==> src/rtl/tx_scheduler_if.sv <==
// Bundles the requester bus and the TX sequencer handshake of the reply scheduler.
// The slave modport is the scheduler side. The master modport is the requester/sequencer side.
interface tx_scheduler_if;
  logic [3:0]  req;
  logic [7:0]  rq_nbits;
  logic        rq_docrc;
  logic [3:0]  gnt;
  logic        word_req;
  logic [15:0] word_data;
  logic        word_valid;
  logic        seq_reset;
  logic        seq_docrc;
  logic        databitsrc;
  logic        datadone;
  logic        dataclk;
  logic        txsetupdone;
  logic        txdone;
  logic        busy;
  logic        done;
  logic        err;
  logic [1:0]  err_code;

  modport slave (
    input  req, rq_nbits, rq_docrc, word_data, word_valid, dataclk, txsetupdone, txdone,
    output gnt, word_req, seq_reset, seq_docrc, databitsrc, datadone, busy, done, err, err_code
  );

  modport master (
    output req, rq_nbits, rq_docrc, word_data, word_valid, dataclk, txsetupdone, txdone,
    input  gnt, word_req, seq_reset, seq_docrc, databitsrc, datadone, busy, done, err, err_code
  );
endinterface

==> src/rtl/tx_scheduler.sv <==
// Round-robin reply scheduler. It feeds a TX sequencer one data bit per dataclk rise.
// Words come from the granted requester through a one-word prefetch buffer.
module tx_scheduler (
  input  logic          oscclk,
  input  logic          reset,
  tx_scheduler_if.slave bus
);

  typedef enum logic [2:0] {
    S_IDLE, S_GRANT, S_LOAD, S_ARM, S_SEND, S_FINISH, S_RELEASE
  } state_t;

  state_t      state_q, state_d;
  logic [3:0]  gnt_q, gnt_d;
  logic [1:0]  gidx_q, gidx_d;
  logic [1:0]  ptr_q, ptr_d;
  logic [7:0]  nbits_q, nbits_d;
  logic        docrc_q, docrc_d;
  logic [15:0] sr_q, sr_d;
  logic [15:0] buf_q, buf_d;
  logic        buf_full_q, buf_full_d;
  logic [4:0]  words_left_q, words_left_d;
  logic [7:0]  rise_cnt_q, rise_cnt_d;
  logic        databitsrc_q, databitsrc_d;
  logic        datadone_q, datadone_d;
  logic [15:0] wd_q, wd_d;
  logic        dclk_prev_q, dclk_prev_d;
  logic        done_q, done_d;
  logic        err_q, err_d;
  logic [1:0]  err_code_q, err_code_d;

  logic [1:0]  pick_idx, cand;
  logic        pick_found;
  logic        word_req_c, dclk_rise, req_lost, in_tx, abort, success;
  logic [1:0]  abort_code;

  assign dclk_rise = bus.dataclk & ~dclk_prev_q;
  assign req_lost  = (bus.req & gnt_q) == 4'b0000;
  assign in_tx     = state_q inside {S_ARM, S_SEND, S_FINISH};

  // Search starts at the slot after the last granted requester.
  always_comb begin
    pick_idx   = ptr_q;
    pick_found = 1'b0;
    cand       = ptr_q;
    for (int i = 0; i < 4; i++) begin
      cand = ptr_q + 2'(i);
      if (!pick_found && bus.req[cand]) begin
        pick_idx   = cand;
        pick_found = 1'b1;
      end
    end
  end

  always_comb begin
    state_d      = state_q;
    gnt_d        = gnt_q;
    gidx_d       = gidx_q;
    ptr_d        = ptr_q;
    nbits_d      = nbits_q;
    docrc_d      = docrc_q;
    sr_d         = sr_q;
    buf_d        = buf_q;
    buf_full_d   = buf_full_q;
    words_left_d = words_left_q;
    rise_cnt_d   = rise_cnt_q;
    databitsrc_d = databitsrc_q;
    datadone_d   = datadone_q;
    dclk_prev_d  = bus.dataclk;
    done_d       = 1'b0;
    err_d        = 1'b0;
    err_code_d   = 2'd0;
    abort        = 1'b0;
    abort_code   = 2'd0;
    success      = 1'b0;
    wd_d         = in_tx ? wd_q + 16'd1 : 16'd0;

    word_req_c = 1'b0;
    if (state_q == S_LOAD)
      word_req_c = 1'b1;
    else if (in_tx)
      word_req_c = !buf_full_q && (words_left_q != 5'd0);

    if (in_tx && word_req_c && bus.word_valid) begin
      buf_d        = bus.word_data;
      buf_full_d   = 1'b1;
      words_left_d = words_left_q - 5'd1;
    end

    case (state_q)
      S_IDLE: begin
        if (pick_found) begin
          gnt_d   = 4'b0001 << pick_idx;
          gidx_d  = pick_idx;
          state_d = S_GRANT;
        end
      end
      S_GRANT: begin
        nbits_d      = bus.rq_nbits;
        docrc_d      = bus.rq_docrc;
        words_left_d = {1'b0, bus.rq_nbits[7:4]} + {4'b0000, |bus.rq_nbits[3:0]};
        if (req_lost) begin
          abort      = 1'b1;
          abort_code = 2'd3;
        end else if (bus.rq_nbits == 8'd0) begin
          success = 1'b1;
        end else begin
          state_d = S_LOAD;
        end
      end
      S_LOAD: begin
        if (req_lost) begin
          abort      = 1'b1;
          abort_code = 2'd3;
        end else if (bus.word_valid) begin
          sr_d         = bus.word_data;
          words_left_d = words_left_q - 5'd1;
          state_d      = S_ARM;
        end
      end
      S_ARM: begin
        if (req_lost) begin
          abort      = 1'b1;
          abort_code = 2'd3;
        end else if (wd_d == 16'hFFFF) begin
          abort      = 1'b1;
          abort_code = 2'd2;
        end else if (bus.txsetupdone) begin
          state_d = S_SEND;
        end
      end
      S_SEND: begin
        if (datadone_q) begin
          state_d = S_FINISH;
        end else if (dclk_rise && (rise_cnt_q < nbits_q)) begin
          rise_cnt_d = rise_cnt_q + 8'd1;
          if ((rise_cnt_q + 8'd1) == nbits_q)
            datadone_d = 1'b1;
          // Each 16th rise starts a new word, so that bit must come from the prefetch buffer.
          if ((rise_cnt_q != 8'd0) && (rise_cnt_q[3:0] == 4'd0)) begin
            if (buf_full_q) begin
              databitsrc_d = buf_q[15];
              sr_d         = {buf_q[14:0], 1'b0};
              buf_full_d   = 1'b0;
            end else begin
              abort      = 1'b1;
              abort_code = 2'd1;
            end
          end else begin
            databitsrc_d = sr_q[15];
            sr_d         = {sr_q[14:0], 1'b0};
          end
        end
        if (!abort && req_lost) begin
          abort      = 1'b1;
          abort_code = 2'd3;
        end else if (!abort && wd_d == 16'hFFFF) begin
          abort      = 1'b1;
          abort_code = 2'd2;
        end
      end
      S_FINISH: begin
        if (bus.txdone) begin
          success = 1'b1;
        end else if (req_lost) begin
          abort      = 1'b1;
          abort_code = 2'd3;
        end else if (wd_d == 16'hFFFF) begin
          abort      = 1'b1;
          abort_code = 2'd2;
        end
      end
      S_RELEASE: begin
        ptr_d   = gidx_q + 2'd1;
        state_d = S_IDLE;
      end
      default: state_d = S_IDLE;
    endcase

    if (abort) begin
      state_d    = S_RELEASE;
      err_d      = 1'b1;
      err_code_d = abort_code;
    end else if (success) begin
      state_d = S_RELEASE;
      done_d  = 1'b1;
    end

    if (state_d == S_RELEASE) begin
      gnt_d        = 4'b0000;
      datadone_d   = 1'b0;
      databitsrc_d = 1'b0;
      buf_full_d   = 1'b0;
      words_left_d = 5'd0;
      rise_cnt_d   = 8'd0;
      docrc_d      = 1'b0;
    end
  end

  always_ff @(posedge oscclk) begin
    if (!reset) begin
      state_q      <= S_IDLE;
      gnt_q        <= 4'b0000;
      gidx_q       <= 2'd0;
      ptr_q        <= 2'd0;
      nbits_q      <= 8'd0;
      docrc_q      <= 1'b0;
      sr_q         <= 16'd0;
      buf_q        <= 16'd0;
      buf_full_q   <= 1'b0;
      words_left_q <= 5'd0;
      rise_cnt_q   <= 8'd0;
      databitsrc_q <= 1'b0;
      datadone_q   <= 1'b0;
      wd_q         <= 16'd0;
      dclk_prev_q  <= 1'b0;
      done_q       <= 1'b0;
      err_q        <= 1'b0;
      err_code_q   <= 2'd0;
    end else begin
      state_q      <= state_d;
      gnt_q        <= gnt_d;
      gidx_q       <= gidx_d;
      ptr_q        <= ptr_d;
      nbits_q      <= nbits_d;
      docrc_q      <= docrc_d;
      sr_q         <= sr_d;
      buf_q        <= buf_d;
      buf_full_q   <= buf_full_d;
      words_left_q <= words_left_d;
      rise_cnt_q   <= rise_cnt_d;
      databitsrc_q <= databitsrc_d;
      datadone_q   <= datadone_d;
      wd_q         <= wd_d;
      dclk_prev_q  <= dclk_prev_d;
      done_q       <= done_d;
      err_q        <= err_d;
      err_code_q   <= err_code_d;
    end
  end

  assign bus.gnt        = gnt_q;
  assign bus.word_req   = word_req_c;
  assign bus.seq_reset  = state_q inside {S_IDLE, S_GRANT, S_LOAD, S_RELEASE};
  assign bus.seq_docrc  = docrc_q;
  assign bus.databitsrc = databitsrc_q;
  assign bus.datadone   = datadone_q;
  assign bus.busy       = state_q != S_IDLE;
  assign bus.done       = done_q;
  assign bus.err        = err_q;
  assign bus.err_code   = err_code_q;

endmodule

==> src/flat_wrapper.sv <==
// flat-port wrapper written by rule: the top's interface ports become plain ports
module tx_scheduler_flat 
  (oscclk, reset, bus_req, bus_rq_nbits, bus_rq_docrc, bus_word_data, bus_word_valid, bus_dataclk, bus_txsetupdone, bus_txdone, bus_gnt, bus_word_req, bus_seq_reset, bus_seq_docrc, bus_databitsrc, bus_datadone, bus_busy, bus_done, bus_err, bus_err_code);
  tx_scheduler_if bus_i ();
  input  logic oscclk;
  input  logic reset;
  input wire logic [$bits(bus_i.req)-1:0] bus_req;
  input wire logic [$bits(bus_i.rq_nbits)-1:0] bus_rq_nbits;
  input wire logic [$bits(bus_i.rq_docrc)-1:0] bus_rq_docrc;
  input wire logic [$bits(bus_i.word_data)-1:0] bus_word_data;
  input wire logic [$bits(bus_i.word_valid)-1:0] bus_word_valid;
  input wire logic [$bits(bus_i.dataclk)-1:0] bus_dataclk;
  input wire logic [$bits(bus_i.txsetupdone)-1:0] bus_txsetupdone;
  input wire logic [$bits(bus_i.txdone)-1:0] bus_txdone;
  output wire logic [$bits(bus_i.gnt)-1:0] bus_gnt;
  output wire logic [$bits(bus_i.word_req)-1:0] bus_word_req;
  output wire logic [$bits(bus_i.seq_reset)-1:0] bus_seq_reset;
  output wire logic [$bits(bus_i.seq_docrc)-1:0] bus_seq_docrc;
  output wire logic [$bits(bus_i.databitsrc)-1:0] bus_databitsrc;
  output wire logic [$bits(bus_i.datadone)-1:0] bus_datadone;
  output wire logic [$bits(bus_i.busy)-1:0] bus_busy;
  output wire logic [$bits(bus_i.done)-1:0] bus_done;
  output wire logic [$bits(bus_i.err)-1:0] bus_err;
  output wire logic [$bits(bus_i.err_code)-1:0] bus_err_code;
  assign bus_i.req = bus_req;
  assign bus_i.rq_nbits = bus_rq_nbits;
  assign bus_i.rq_docrc = bus_rq_docrc;
  assign bus_i.word_data = bus_word_data;
  assign bus_i.word_valid = bus_word_valid;
  assign bus_i.dataclk = bus_dataclk;
  assign bus_i.txsetupdone = bus_txsetupdone;
  assign bus_i.txdone = bus_txdone;
  assign bus_gnt = bus_i.gnt;
  assign bus_word_req = bus_i.word_req;
  assign bus_seq_reset = bus_i.seq_reset;
  assign bus_seq_docrc = bus_i.seq_docrc;
  assign bus_databitsrc = bus_i.databitsrc;
  assign bus_datadone = bus_i.datadone;
  assign bus_busy = bus_i.busy;
  assign bus_done = bus_i.done;
  assign bus_err = bus_i.err;
  assign bus_err_code = bus_i.err_code;
  tx_scheduler u_core (.oscclk(oscclk), .reset(reset), .bus(bus_i));
endmodule
==> config.mk <==
export PLATFORM = ihp-sg13g2
export DESIGN_NAME = tx_scheduler_flat
export DESIGN_NICKNAME = d
export VERILOG_FILES = /design/src/rtl/tx_scheduler_if.sv /design/src/rtl/tx_scheduler.sv /design/src/flat_wrapper.sv
export SDC_FILE = /design/constraint.sdc
export NUM_CORES = 1
export LEC_CHECK = 0
export ABC_AREA = 1
export BUFFER_PORTS_ARGS = -buffer_cell sg13g2_buf_2
export CORE_MARGIN = 17
export CORE_UTILIZATION = 45
export DETAILED_ROUTE_END_ITERATION = 10
export PLACE_DENSITY_LB_ADDON = 0.3
export SETUP_SLACK_MARGIN = 0.2
export SLEW_MARGIN = 20
export SYNTH_ARGS = -nofsm -noshare
export SYNTH_HDL_FRONTEND = slang
export SYNTH_SLANG_ARGS = --single-unit
==> constraint.sdc <==
create_clock -name oscclk -period 4.4 [get_ports oscclk]
set_input_delay 1.32 -clock oscclk [delete_from_list [all_inputs] [get_ports oscclk]]
set_output_delay 1.32 -clock oscclk [all_outputs]
set_load 0.01 [all_outputs]
---- Word-level counts from Yosys, hierarchy flattened ----
Cells that the tools add are included.
storage, ports and cells
  register bits after elaboration ......... 89
  output and inout port bits .............. 14
  word-level logic and storage cells ...... 167
cells by class
  add/sub/neg operators ................... 8
  $lt $le $gt $ge ......................... 5
  equality and inequality tests ........... 15
  shift-type cells ........................ 1
  mux-type cells .......................... 81
  bitwise logic cells ..................... 5
  reductions and logical operators ........ 34
operator list
  operator               count
  $mux 16                7
  $mux 1                 38
  $mux 3                 11
  $pmux 16 s2            1
  $mux 2                 12
  $pmux 3 s6             1
  $add 16x1->16 const B  1
  $eq 16x16->1 const B   1
  $mux 5                 3
  $eq 3x3->1 const B     4
  $lt 2x3->1 const B     4
  $logic_and 1x1->1      10
  $pmux 5 s2             1
  $add 8x1->8 const B    1
  $bmux 1 s2             4
  $eq 8x8->1             1
  $logic_not 4->1        2
  $logic_not 8->1        1
  $lt 8x8->1             1
  $ne 2x2->1 const B     4
  $pmux 2 s4             1
  $reduce_bool 8->1      1
  $eq 3x2->1 const B     2
  $reduce_and 6->1       1
  other kinds (24)       36

---- Longest topological paths before layout ----
Gate-level depths: netlist of run 1.
  depth after elaboration ................. 18
  gate-level depth with buffers ........... 20

---- Worst setup path before layout of run 1 ----
Ideal clock, no wire load.
  kind .................................... input port to flip-flop
  start ................................... input bus_req[2]
  end ..................................... register u_core.gnt_q[1] (netlist: u_core.bus.gnt[1])
  library setup time ...................... 0.119 ns
  arrival ................................. 2.277 ns
  setup slack ............................. 2.005 ns
  stages on the path ...................... 15
  cell sequence ........................... inv_1 -> o21ai_1 -> inv_1 -> nand2_1 -> o21ai_1 -> nor2b_1 -> nand2_1 -> nor2_1 -> inv_1 -> nand2_1 -> xnor2_1 -> inv_1 -> nor2_1 -> a22oi_1 -> nor2_2
between the ends
  longest elaborated chain between the ends .. 18
  elaborated cells on any way between the ends .. 42
  those cells by class .................... eq/ne (1); shift (1); mux (29); bitwise (1); reduce/logical (10)
RTL lines
  what                              RTL line             source
  start: declaration                flat_wrapper.sv:7    input wire logic [$bits(bus_i.req)-1:0] bus_req;
  $bmux 1 s2                        tx_scheduler.sv:48   if (!pick_found && bus.req[cand]) begin
  $mux 1 (not written as such)      tx_scheduler.sv:48
  $mux 1                            tx_scheduler.sv:48
  $logic_not 1->1                   tx_scheduler.sv:48
  $logic_and 1x1->1                 tx_scheduler.sv:48
  $mux 1                            tx_scheduler.sv:48
  $logic_not 1->1                   tx_scheduler.sv:48
  $logic_and 1x1->1                 tx_scheduler.sv:48
  [2 not listed]                    n/a
  $logic_and 1x1->1                 tx_scheduler.sv:48
  $mux 1                            tx_scheduler.sv:48
  $mux 3                            tx_scheduler.sv:92   if (pick_found) begin
  $pmux 3 s6                        tx_scheduler.sv:90   case (state_q)
  $mux 3                            tx_scheduler.sv:184  end else if (success) begin
  $mux 3                            tx_scheduler.sv:180  if (abort) begin
  $eq 3x3->1                        tx_scheduler.sv:189  if (state_d == S_RELEASE) begin
  $reduce_or 2->1 (no source line)  n/a
  end signal: assignment            tx_scheduler.sv:222  gnt_q <= gnt_d;
  end: declaration                  tx_scheduler.sv:14   logic [3:0] gnt_q, gnt_d;
Parallel ways exist; a longest one is shown, timed or not. The select of a mux whose other input is x is not followed.
A chain may end at the register's enable or synchronous reset.

---- Worst setup path in the final report of run 1 ----
  start ................................... input bus_dataclk
  end ..................................... register u_core.sr_q[9]
between the ends
  longest elaborated chain between the ends .. 4
RTL lines
  what                               RTL line             source
  start: declaration                 flat_wrapper.sv:12   input wire logic [$bits(bus_i.dataclk)-1:0] bus_dataclk;
  $and 1x1->1                        tx_scheduler.sv:37   assign dclk_rise = bus.dataclk & ~dclk_prev_q;
  $logic_and 1x1->1                  tx_scheduler.sv:135  end else if (dclk_rise && (rise_cnt_q < nbits_q)) begin
  $ne 2x2->1 (no source line)        n/a
  $reduce_and 6->1 (no source line)  n/a
  end signal: assignment             tx_scheduler.sv:227  sr_q <= sr_d;
  end: declaration                   tx_scheduler.sv:19   logic [15:0] sr_q, sr_d;
Every way passes these cells.

==> results of run 1 <==
[worst max-delay path by stage]
stage	from	to	slack, ps	cells after the start
2_1_floorplan	bus_req[2]	u_core.bus.gnt[1]	2000	15
3_3_place_gp	bus_req[0]	u_core.bus.seq_docrc	1360	9
3_5_place_dp	bus_req[0]	u_core.bus.datadone	1300	9
4_1_cts	u_core.wd_q[0]	u_core.bus.datadone	1580	14
5_1_grt	u_core.wd_q[0]	u_core.bus.datadone	1290	14
6_report	bus_dataclk	u_core.sr_q[9]	1550	13
[metal layers]
metal   up-vias  GRT usage (%)  routed length, µm
Metal1     2492              -                  -
Metal2     2046           19.2               8950
Metal3      106           11.4               7300
Metal4        0              0                589
Metal5        -              0                  0
[flip-flops by register name (all words and copies together), names as in the netlist, 2 cells and up]
signal and count:
u_core.state_q 3, u_core.buf_q 16, u_core.rise_cnt_q 8, u_core.bus.gnt 4, u_core.ptr_q 2, u_core.bus.err_code 2, u_core.words_left_q 5, u_core.gidx_q 2
u_core.sr_q 16, u_core.nbits_q 8, u_core.wd_q 16
[kinds of logic (layout without fill, tap and decap cells)]
family / count (synthesis) / count (layout) / share of synthesized area (%)
AO/OA/AOI/OAI: 192 / 192 / 18.8
XOR/XNOR: 26 / 26 / 4.02
buffers and inverters: 117 / 192 / 8.51
flip-flops: 89 / 89 / 46.5
other: 1 / 89 / 0.0774
AND/OR/NAND/NOR: 244 / 244 / 22.1
[cell type report]
| cell class | count | area (µm²) | area share [%] |
|---|---|---|---|
| sequential | 89 | 4360 | 39.1 |
| multi-input combinational | 462 | 4210 | 37.8 |
| clock buffer | 17 | 749 | 6.72 |
| timing repair buffer | 80 | 668 | 5.98 |
| tie | 89 | 646 | 5.79 |
| inverter | 88 | 481 | 4.31 |
| clock inverter | 7 | 38.1 | 0.342 |
[cell usage after synthesis (8+ instances only)]
| cell | instances |
|---|---|
| o21ai_1 | 100 |
| dfrbpq_1 | 89 |
| inv_1 | 87 |
| a21oi_1 | 82 |
| nand2_1 | 76 |
| nor2_1 | 62 |
| nand3_1 | 28 |
| buf_1 | 24 |
| xnor2_1 | 22 |
| nor2_2 | 17 |
| nor3_1 | 13 |
| nor2b_1 | 12 |
| nand2b_1 | 8 |
[power groups by stage]
stage | clock network, W | logic (W) | registers, W
2_1_floorplan | 0 | 0.000448 | 0.00129
3_3_place_gp | 0 | 0.000533 | 0.00130
3_5_place_dp | 0 | 0.000548 | 0.00131
4_1_cts | 0.000815 | 0.000554 | 0.00130
5_1_grt | 0.000848 | 0.000630 | 0.00130
6_report | 0.000802 | 0.000555 | 0.00129
[per-stage QoR]
step                instances  instance area (µm²)  total power, W  hold slack, ps  worst slack [ps]
floorplan                 757                10000         0.00174             269              2000
global placement          808                10400         0.00183             283              1360
detailed placement        808                10400         0.00185             289              1300
CTS                       832                11200         0.00266             297              1580
global route              832                11200         0.00278             307              1290
finish                    832                11200         0.00265             292              1550
[critical path: stages]
cell      delay (ps)
buf_2             60
nand2b_1          70
a21oi_1          100
and2_1           130
nand3_1          210
inv_1            180
nand2b_1         130
nand2_1          130
buf_1            180
buf_1            180
buf_1            180
o21ai_1           80
a21oi_1           70
==> flow_results.org, run 1 <==
** Power
- Net switching is 24.6% of the power.
- Pleak :: 611 nW
- In this run, flip-flops and latches consume 48.8% of the power.
- Clock power share :: 30.2%
- Of the total power, combinational logic draws 20.9%.
- Power spread over the standard cell area amounts to 238 mW/mm².
- Worst IR drop on VDD :: 4.16 mV
- The internal portion of the total power is 0.00200 W.
- Net Switching :: 0.000653 W

** STA
- The final number of max-transition violations was 0.
- The worst path in the final design needs a cycle of 2850 ps, including I/O delays and setup.
- Max-slew headroom :: 73.4%
- Final number of hold-violating endpoints :: 0
- Setup repair after global routing left no endpoint under its margin.
- Adding up every negative setup slack in the final design gives 0 ps.
- Of the available clock period, the critical path in the final layout requires 64.8%.
- Setup violations remaining at the end of the flow were counted as 0.
- The clock arrives with 6.30 ps of skew.
- The max-fanout violation count is 1.
- For the pin with the worst max-slew slack, the measured transition is 666 ps.
- Max Fclk :: 350 MHz

** Die
- Initial Util :: 46.6%
- Number of top-level pins :: 49
- Die boundary height :: 178 µm
- Tap insertion was completed with 0 tapcells.
- Die X :: 178 µm
- Number of placement rows :: 37
- The floorplan step defined a die boundary enclosing 0.0318 mm².
- Core region area :: 0.0201 mm²

** Drt
- In the routed design, unresolved DRC markers number 0.
- In this run, the number of DRC markers left after iteration 0 of detailed routing was 254.
- The routed layout has 4644 vias.
- Number of vias per cell after detailed routing :: 5.58
- Drt pass-1 iters :: 4
- WL per Instance :: 20.2 µm
- DRT antenna net count :: 0
- Drt total wl :: 16.8 mm

** Placed design
- The congestion estimate from routability-driven global placement came to 0.498.
- Post-DP HPWL :: 13.3 mm
- Number of input and output port buffers inserted :: 48

** Job
- Max-cap violations in this run came to 0.

** Critical path
- Endpoint of the worst register-to-register path :: u_core.bus.datadone
- Critical path class :: in2reg
- Of all nets on the critical path, the largest fanout is 8.
- Setup crit end kind :: register
- For the worst flop-to-flop path, the logic depth is 14.
- For flop-to-flop paths, the worst setup slack is 1580 ps.
- Critical path arrival :: 3030 ps
- In this run the critical register-to-register path is launched from u_core.wd_q[0].
- Worst path required time :: 4570 ps
- Critical path startpoint category :: primary input

** Logic synthesis
- Total number of yosys warnings :: 1
- Top_reg_cell synth :: dfrbpq_1
- The cell area that synthesis handed to floorplanning was 0.00938 mm².
- Synthesis instantiated 30 different standard cells from the library.
- After synthesis, flip-flops and latches occupy 46.5% of the total area.
- After synthesis, the largest area contributor takes up 46.5% of total cell area.
- Mean area per synthesized cell :: 14.0 µm²
- Biggest area consumer among synthesized cells :: dfrbpq_1
- Counting every instance in the synthesized netlist gives 669.
- Synth Register Bits :: 89
- Leading post-synthesis cells by cell area :: dfrbpq_1, o21ai_1, a21oi_1

** Min path
- Startpoint of the tightest hold check path :: u_core.buf_q[9]
- For hold timing, the worst endpoint is u_core.buf_q[9].
- Hold Path Cell Cnt :: 2
- The tightest min-delay check is of the reg2reg type.

** CTS
- Number of hold buffers added after cts :: 0
- In this run the number of H-tree levels came out at 4.
- Clock insertion delay at the later pin of the skew report :: 300 ps
- TritonCTS clock tree :: done
- The number of clock buffers added by TritonCTS is 17.
- CTS clock-pin slew for the worst setup and hold paths :: 30 ps
- The number of gates resized after CTS was 0.
- Clock net sink count :: 89
- The clock passes through at most 2 buffers.
- The root buffer cell chosen for the clock tree is buf_8.
- The number of setup buffers added after CTS is 0.

** GRT
- First-pass GRT wire length :: 27.5 mm
- Remaining global-route overflow :: 0
- For this run, the total global-route usage over all layers was measured as 7.42%.
- Number of global-route vias before repair :: 4690
- The initial antenna violation count came to 0.
- Entering global routing, the biggest net connects 17 pins.

** Final layout
- Most common cell after layout, fill and taps aside :: o21ai_1
- Compared with the post-synthesis result, the final layout area differs by 18.9%.
- The net count of the finished layout is 862.
- Cells with a size suffix above 1 make up 11.5% of the layout.
- In the layout the commonest cells are o21ai_1, inv_1, dfrbpq_1, tiehi, a21oi_1.
- The number of antenna diodes in the final layout is 0.
- The filler cells instantiated in the layout total 1151.
- Cells fill 55.4% of the core in the end.

** Run status
- Status :: finished, violations left
- The checks that failed: fanout limit.
No activity file was read; power rests on OpenSTA's default activity.
==> run 2, diff against run 1 <==
Settings changed: ABC_AREA 1 to 0.
Clock period 4.4 ns to 3 ns, I/O delays scaled along.
==> flow_results.org, run 2 <==
** Die
- The number of rows in the core area was 38 (was 37).
- The die outline width was 181 µm (was 178 µm).
- The overall die height came to 181 µm (was 178 µm).
- The placeable core region is 0.0210 mm² (was 0.0201 mm²).
- Inserted tap cell count :: 0 (unchanged)
- The initial core utilization came to 46.1% (was 46.6%).
- Number of top-level pins :: 49 (unchanged)
- The die footprint is 0.0326 mm² (was 0.0318 mm²).

** Final layout
- The final instance area is 0.0114 mm² (was 0.0112 mm²).
- Final net count :: 767 (was 862)
- Antenna Cells :: 0 (unchanged)
- Registers with the highest flip-flop counts :: u_core.buf_q (16), u_core.sr_q (16), u_core.wd_q (16) (unchanged)
- The fraction of final layout cells sized beyond drive strength 1 is 9.36% (was 11.5%).
- Most frequent cells in the layout :: dfrbpq_1, tiehi, mux2_1, and2_1 (was o21ai_1, inv_1, dfrbpq_1, tiehi, a21oi_1)
- Area grow syn2layout :: 17.5% (was 18.9%)

** CTS
- Clock root cell :: buf_8 (unchanged)
- Resized cells post-CTS :: 0 (unchanged)
- Number of CTS-inserted buffers :: 17 (unchanged)
- The clock transition at the register clock pins on the worst setup and hold paths after CTS was 30 ps (about the same).
- Post-CTS setup buffer count :: 0 (unchanged)
- The number of sinks handled by clock tree synthesis came to 89 (unchanged).
- The number of H-tree levels came to 4 (unchanged).
- The TritonCTS clock tree was done (unchanged).
- The clock insertion delay at the later pin of the skew report was 300 ps (about the same).
- The maximum buffer depth of the clock tree was 2 (unchanged).
- The number of buffers added to fix hold violations after cts is 0 (unchanged).

** Placed design
- Worst setup slack before clock tree synthesis :: 548 ps (was 1300 ps)
- The global placer's final weighted congestion is 0.520 (was 0.498).
- The half-perimeter wire length after placement was 13.3 mm (about the same).
- Number of input and output port buffers inserted :: 48 (unchanged)
- Area of placed instances :: 0.0106 mm² (was 0.0104 mm²)

** Logic synthesis
- The area share of the largest cell type after synthesis was 45.1% (was 46.5%).
- The number of warning messages in the yosys log came to 1 (unchanged).
- Post-synthesis cell count :: 583 (was 669)
- Leading post-synthesis cells by cell area :: dfrbpq_1, mux2_1, and2_1 (was dfrbpq_1, o21ai_1, a21oi_1)
- Most used standard cells in the synthesized netlist :: dfrbpq_1, and2_1, mux2_1, nor2_1, a21oi_1 (was o21ai_1, dfrbpq_1, inv_1, a21oi_1, nand2_1)
- The synthesized area divided by synthesized cell count came to 16.6 µm² (was 14.0 µm²).
- The cell type with the highest aggregate area in the netlist is dfrbpq_1 (unchanged).
- Count of unique library cells instantiated by Yosys :: 35 (was 30)
- The sequential cell area fraction in the yosys report was 45.1% (was 46.5%).
- The flip-flop and latch count after synthesis came to 89 (unchanged).
- The top flip-flop cell by instance count after synthesis is dfrbpq_1 (unchanged).
- Most common cell in the synthesized netlist :: dfrbpq_1 (was o21ai_1)
- The synthesized cell area was 0.00967 mm² (was 0.00938 mm²).

** STA
- Final setup TNS :: 0 ps (unchanged)
- The final number of hold-violating endpoints came to 0 (unchanged).
- The setup skew after layout was 7.22 ps (was 6.30 ps).
- Max-slew headroom :: 83.0% (was 73.4%)
- Setup repair after global routing missed its margin :: false (unchanged)
- Max-fanout violation count :: 1 (unchanged)
- Period utilisation layout :: 75.3%
- The measured slew at the worst slew-check pin came to 425 ps (was 666 ps).
- Setup-violating endpoint count in the final report :: 0 (unchanged)
- Worst setup margin :: 742 ps (was 1550 ps)
- Min Clock Period, post-route :: 2260 ps
- Max-slew violation total from the final report :: 0 (unchanged)
- Max Fclk :: 443 MHz

** Drt
- The starting DRC count in detailed routing came to 291 (was 254).
- The remaining design rule violation count came to 0 (unchanged).
- WL per Instance :: 23.0 µm (was 20.2 µm)
- Drt total wl :: 16.9 mm (was 16.8 mm)
- Metal4 wirelength from detailed routing :: 567 µm (was 589 µm)
- Drt pass-1 iters :: 4 (unchanged)
- The total via count in the routed design was 4281 (was 4644).
- DRT antenna net count :: 0 (unchanged)
- Detailed-routing wirelength on Metal2 :: 9.46 mm (was 8.95 mm)
- Metal3 wire len :: 6.92 mm (was 7.30 mm)
- Number of vias per cell after detailed routing :: 5.81 (was 5.58)

** GRT
- The total global routing overflow was 0 (unchanged).
- The via count of the first global-routing pass is 4401 (was 4690).
- The pin count of the biggest net entering global routing is 17 (unchanged).
- The overall fraction of global-route tracks in use came to 7.25% (was 7.42%).
- Number of antenna violations at the first check in global routing :: 0 (unchanged)
- First-pass GRT wire length :: 27.5 mm (about the same)

** Min path
- Hold Path Cell Cnt :: 2 (unchanged)
- Hold Crit Class :: reg2reg (unchanged)

** Critical path
- Max stage delay on crit path :: 330 ps (was 210 ps)
- The required time of the critical path is 2100 ps (was 4570 ps).
- The kind of critical path is reg2out (was in2reg).
- Critical path arrival :: 1360 ps (was 3030 ps)
- The largest fanout on the critical path came to 6 (was 8).
- Reg2Reg Depth :: 9 (was 14)
- The highest-delay cell along the critical path is nor3_1 (was nand3_1).
- Critical-path cell list :: buf_1, inv_2, nor3_1, or2_1, buf_2 (was buf_2, nand2b_1, a21oi_1, and2_1, nand3_1, inv_1, nand2b_1, nand2_1, buf_1, buf_1, buf_1, o21ai_1, a21oi_1)
- Critical path startpoint category :: register (was primary input)
- Setup crit end kind :: output pin (was register)

** Run status
- Violated checks: fanout limit (unchanged).
- Status: finished, violations left (unchanged).

** Job
- The max-capacitance violation count is 0 (unchanged).

** Power
- The leakage component of the power came to 660 nW (was 611 nW).
- Share of power burned in combinational logic :: 19.2% (was 20.9%)
- The sequential group share of total power was 49.1% (was 48.8%).
- The maximum resistive drop on vdd is 4.74 mV (was 4.16 mV).
- Power Dens Cells :: 326 mW/mm² (was 238 mW/mm²)
- The clock power share was 31.7% (was 30.2%).
- Cell-internal power :: 0.00287 W (was 0.00200 W)
- The switching power came to 0.000833 W (was 0.000653 W).
- Net switching share of the total power :: 22.5% (was 24.6%)
## run 2: logic make-up after synthesis
kind of cell / count (synthesis) / synth area share, %
simple gates: 250 / 23.2
flops: 89 / 45.1
compound gates: 88 / 9.04
mux: 67 / 12.6
buf+inv: 57 / 5.33
xor+xnor: 31 / 4.66
other cells: 1 / 0.0751
## run 2: metal layers
metal | track usage, % | part of all wire (%) | vias to the layer above
Metal4 | 0.165 | 3.3 | 0
Metal1 | - | - | 2270
Metal2 | 19.8 | 56 | 1900
Metal5 | 0 | 0 | -
Metal3 | 10.2 | 41 | 111
## run 2: area by class of cell
| type | instances | area, µm² |
|---|---|---|
| Sequential cell | 89 | 4360 |
| Inverter | 16 | 88.9 |
| Multi-Input combinational cell | 436 | 4780 |
| Clock inverter | 7 | 38.1 |
| Timing Repair Buffer | 83 | 689 |
| Clock buffer | 17 | 749 |
| Tie cell | 89 | 646 |
| Fill cell | 1164 | 9610 |
## run 2: path summary, 6_finish.rpt
| kind | from | to | slack, ps |
|---|---|---|---|
| max | u_core.state_q[1] | bus_word_req | 740 |
| min | u_core.words_left_q[4] | u_core.words_left_q[4] | 310 |
| max reg2reg | u_core.rise_cnt_q[1] | u_core.bus.gnt[2] | 980 |
| min reg2reg | u_core.words_left_q[4] | u_core.words_left_q[4] | 310 |
## run 2: stage by stage
stage	utilization, %	hold slack, ps	power [W]	std cells
3_3_place_gp	50.4	295	0.00252	713
3_5_place_dp	50.4	305	0.00254	713
5_1_grt	54.2	349	0.00386	737
2_1_floorplan	-	278	0.00236	671
4_1_cts	54.2	316	0.00373	737
6_report	54.2	311	0.00371	737
## run 2: worst max-delay path: cells and delay by family (launching register included)
family | cells | cell delay, ps
DFF | 1 | 230
buffers and inverters | 3 | 320
and+or+nand+nor | 2 | 510
## run 2: power by group through the flow
| stage | registers [W] | logic [W] | clock network [W] |
|---|---|---|---|
| 6_report | 0.00182 | 0.000710 | 0.00118 |
| 5_1_grt | 0.00183 | 0.000784 | 0.00125 |
| 4_1_cts | 0.00182 | 0.000709 | 0.00120 |
| 3_3_place_gp | 0.00183 | 0.000684 | 0 |
| 2_1_floorplan | 0.00181 | 0.000551 | 0 |
| 3_5_place_dp | 0.00183 | 0.000704 | 0 |
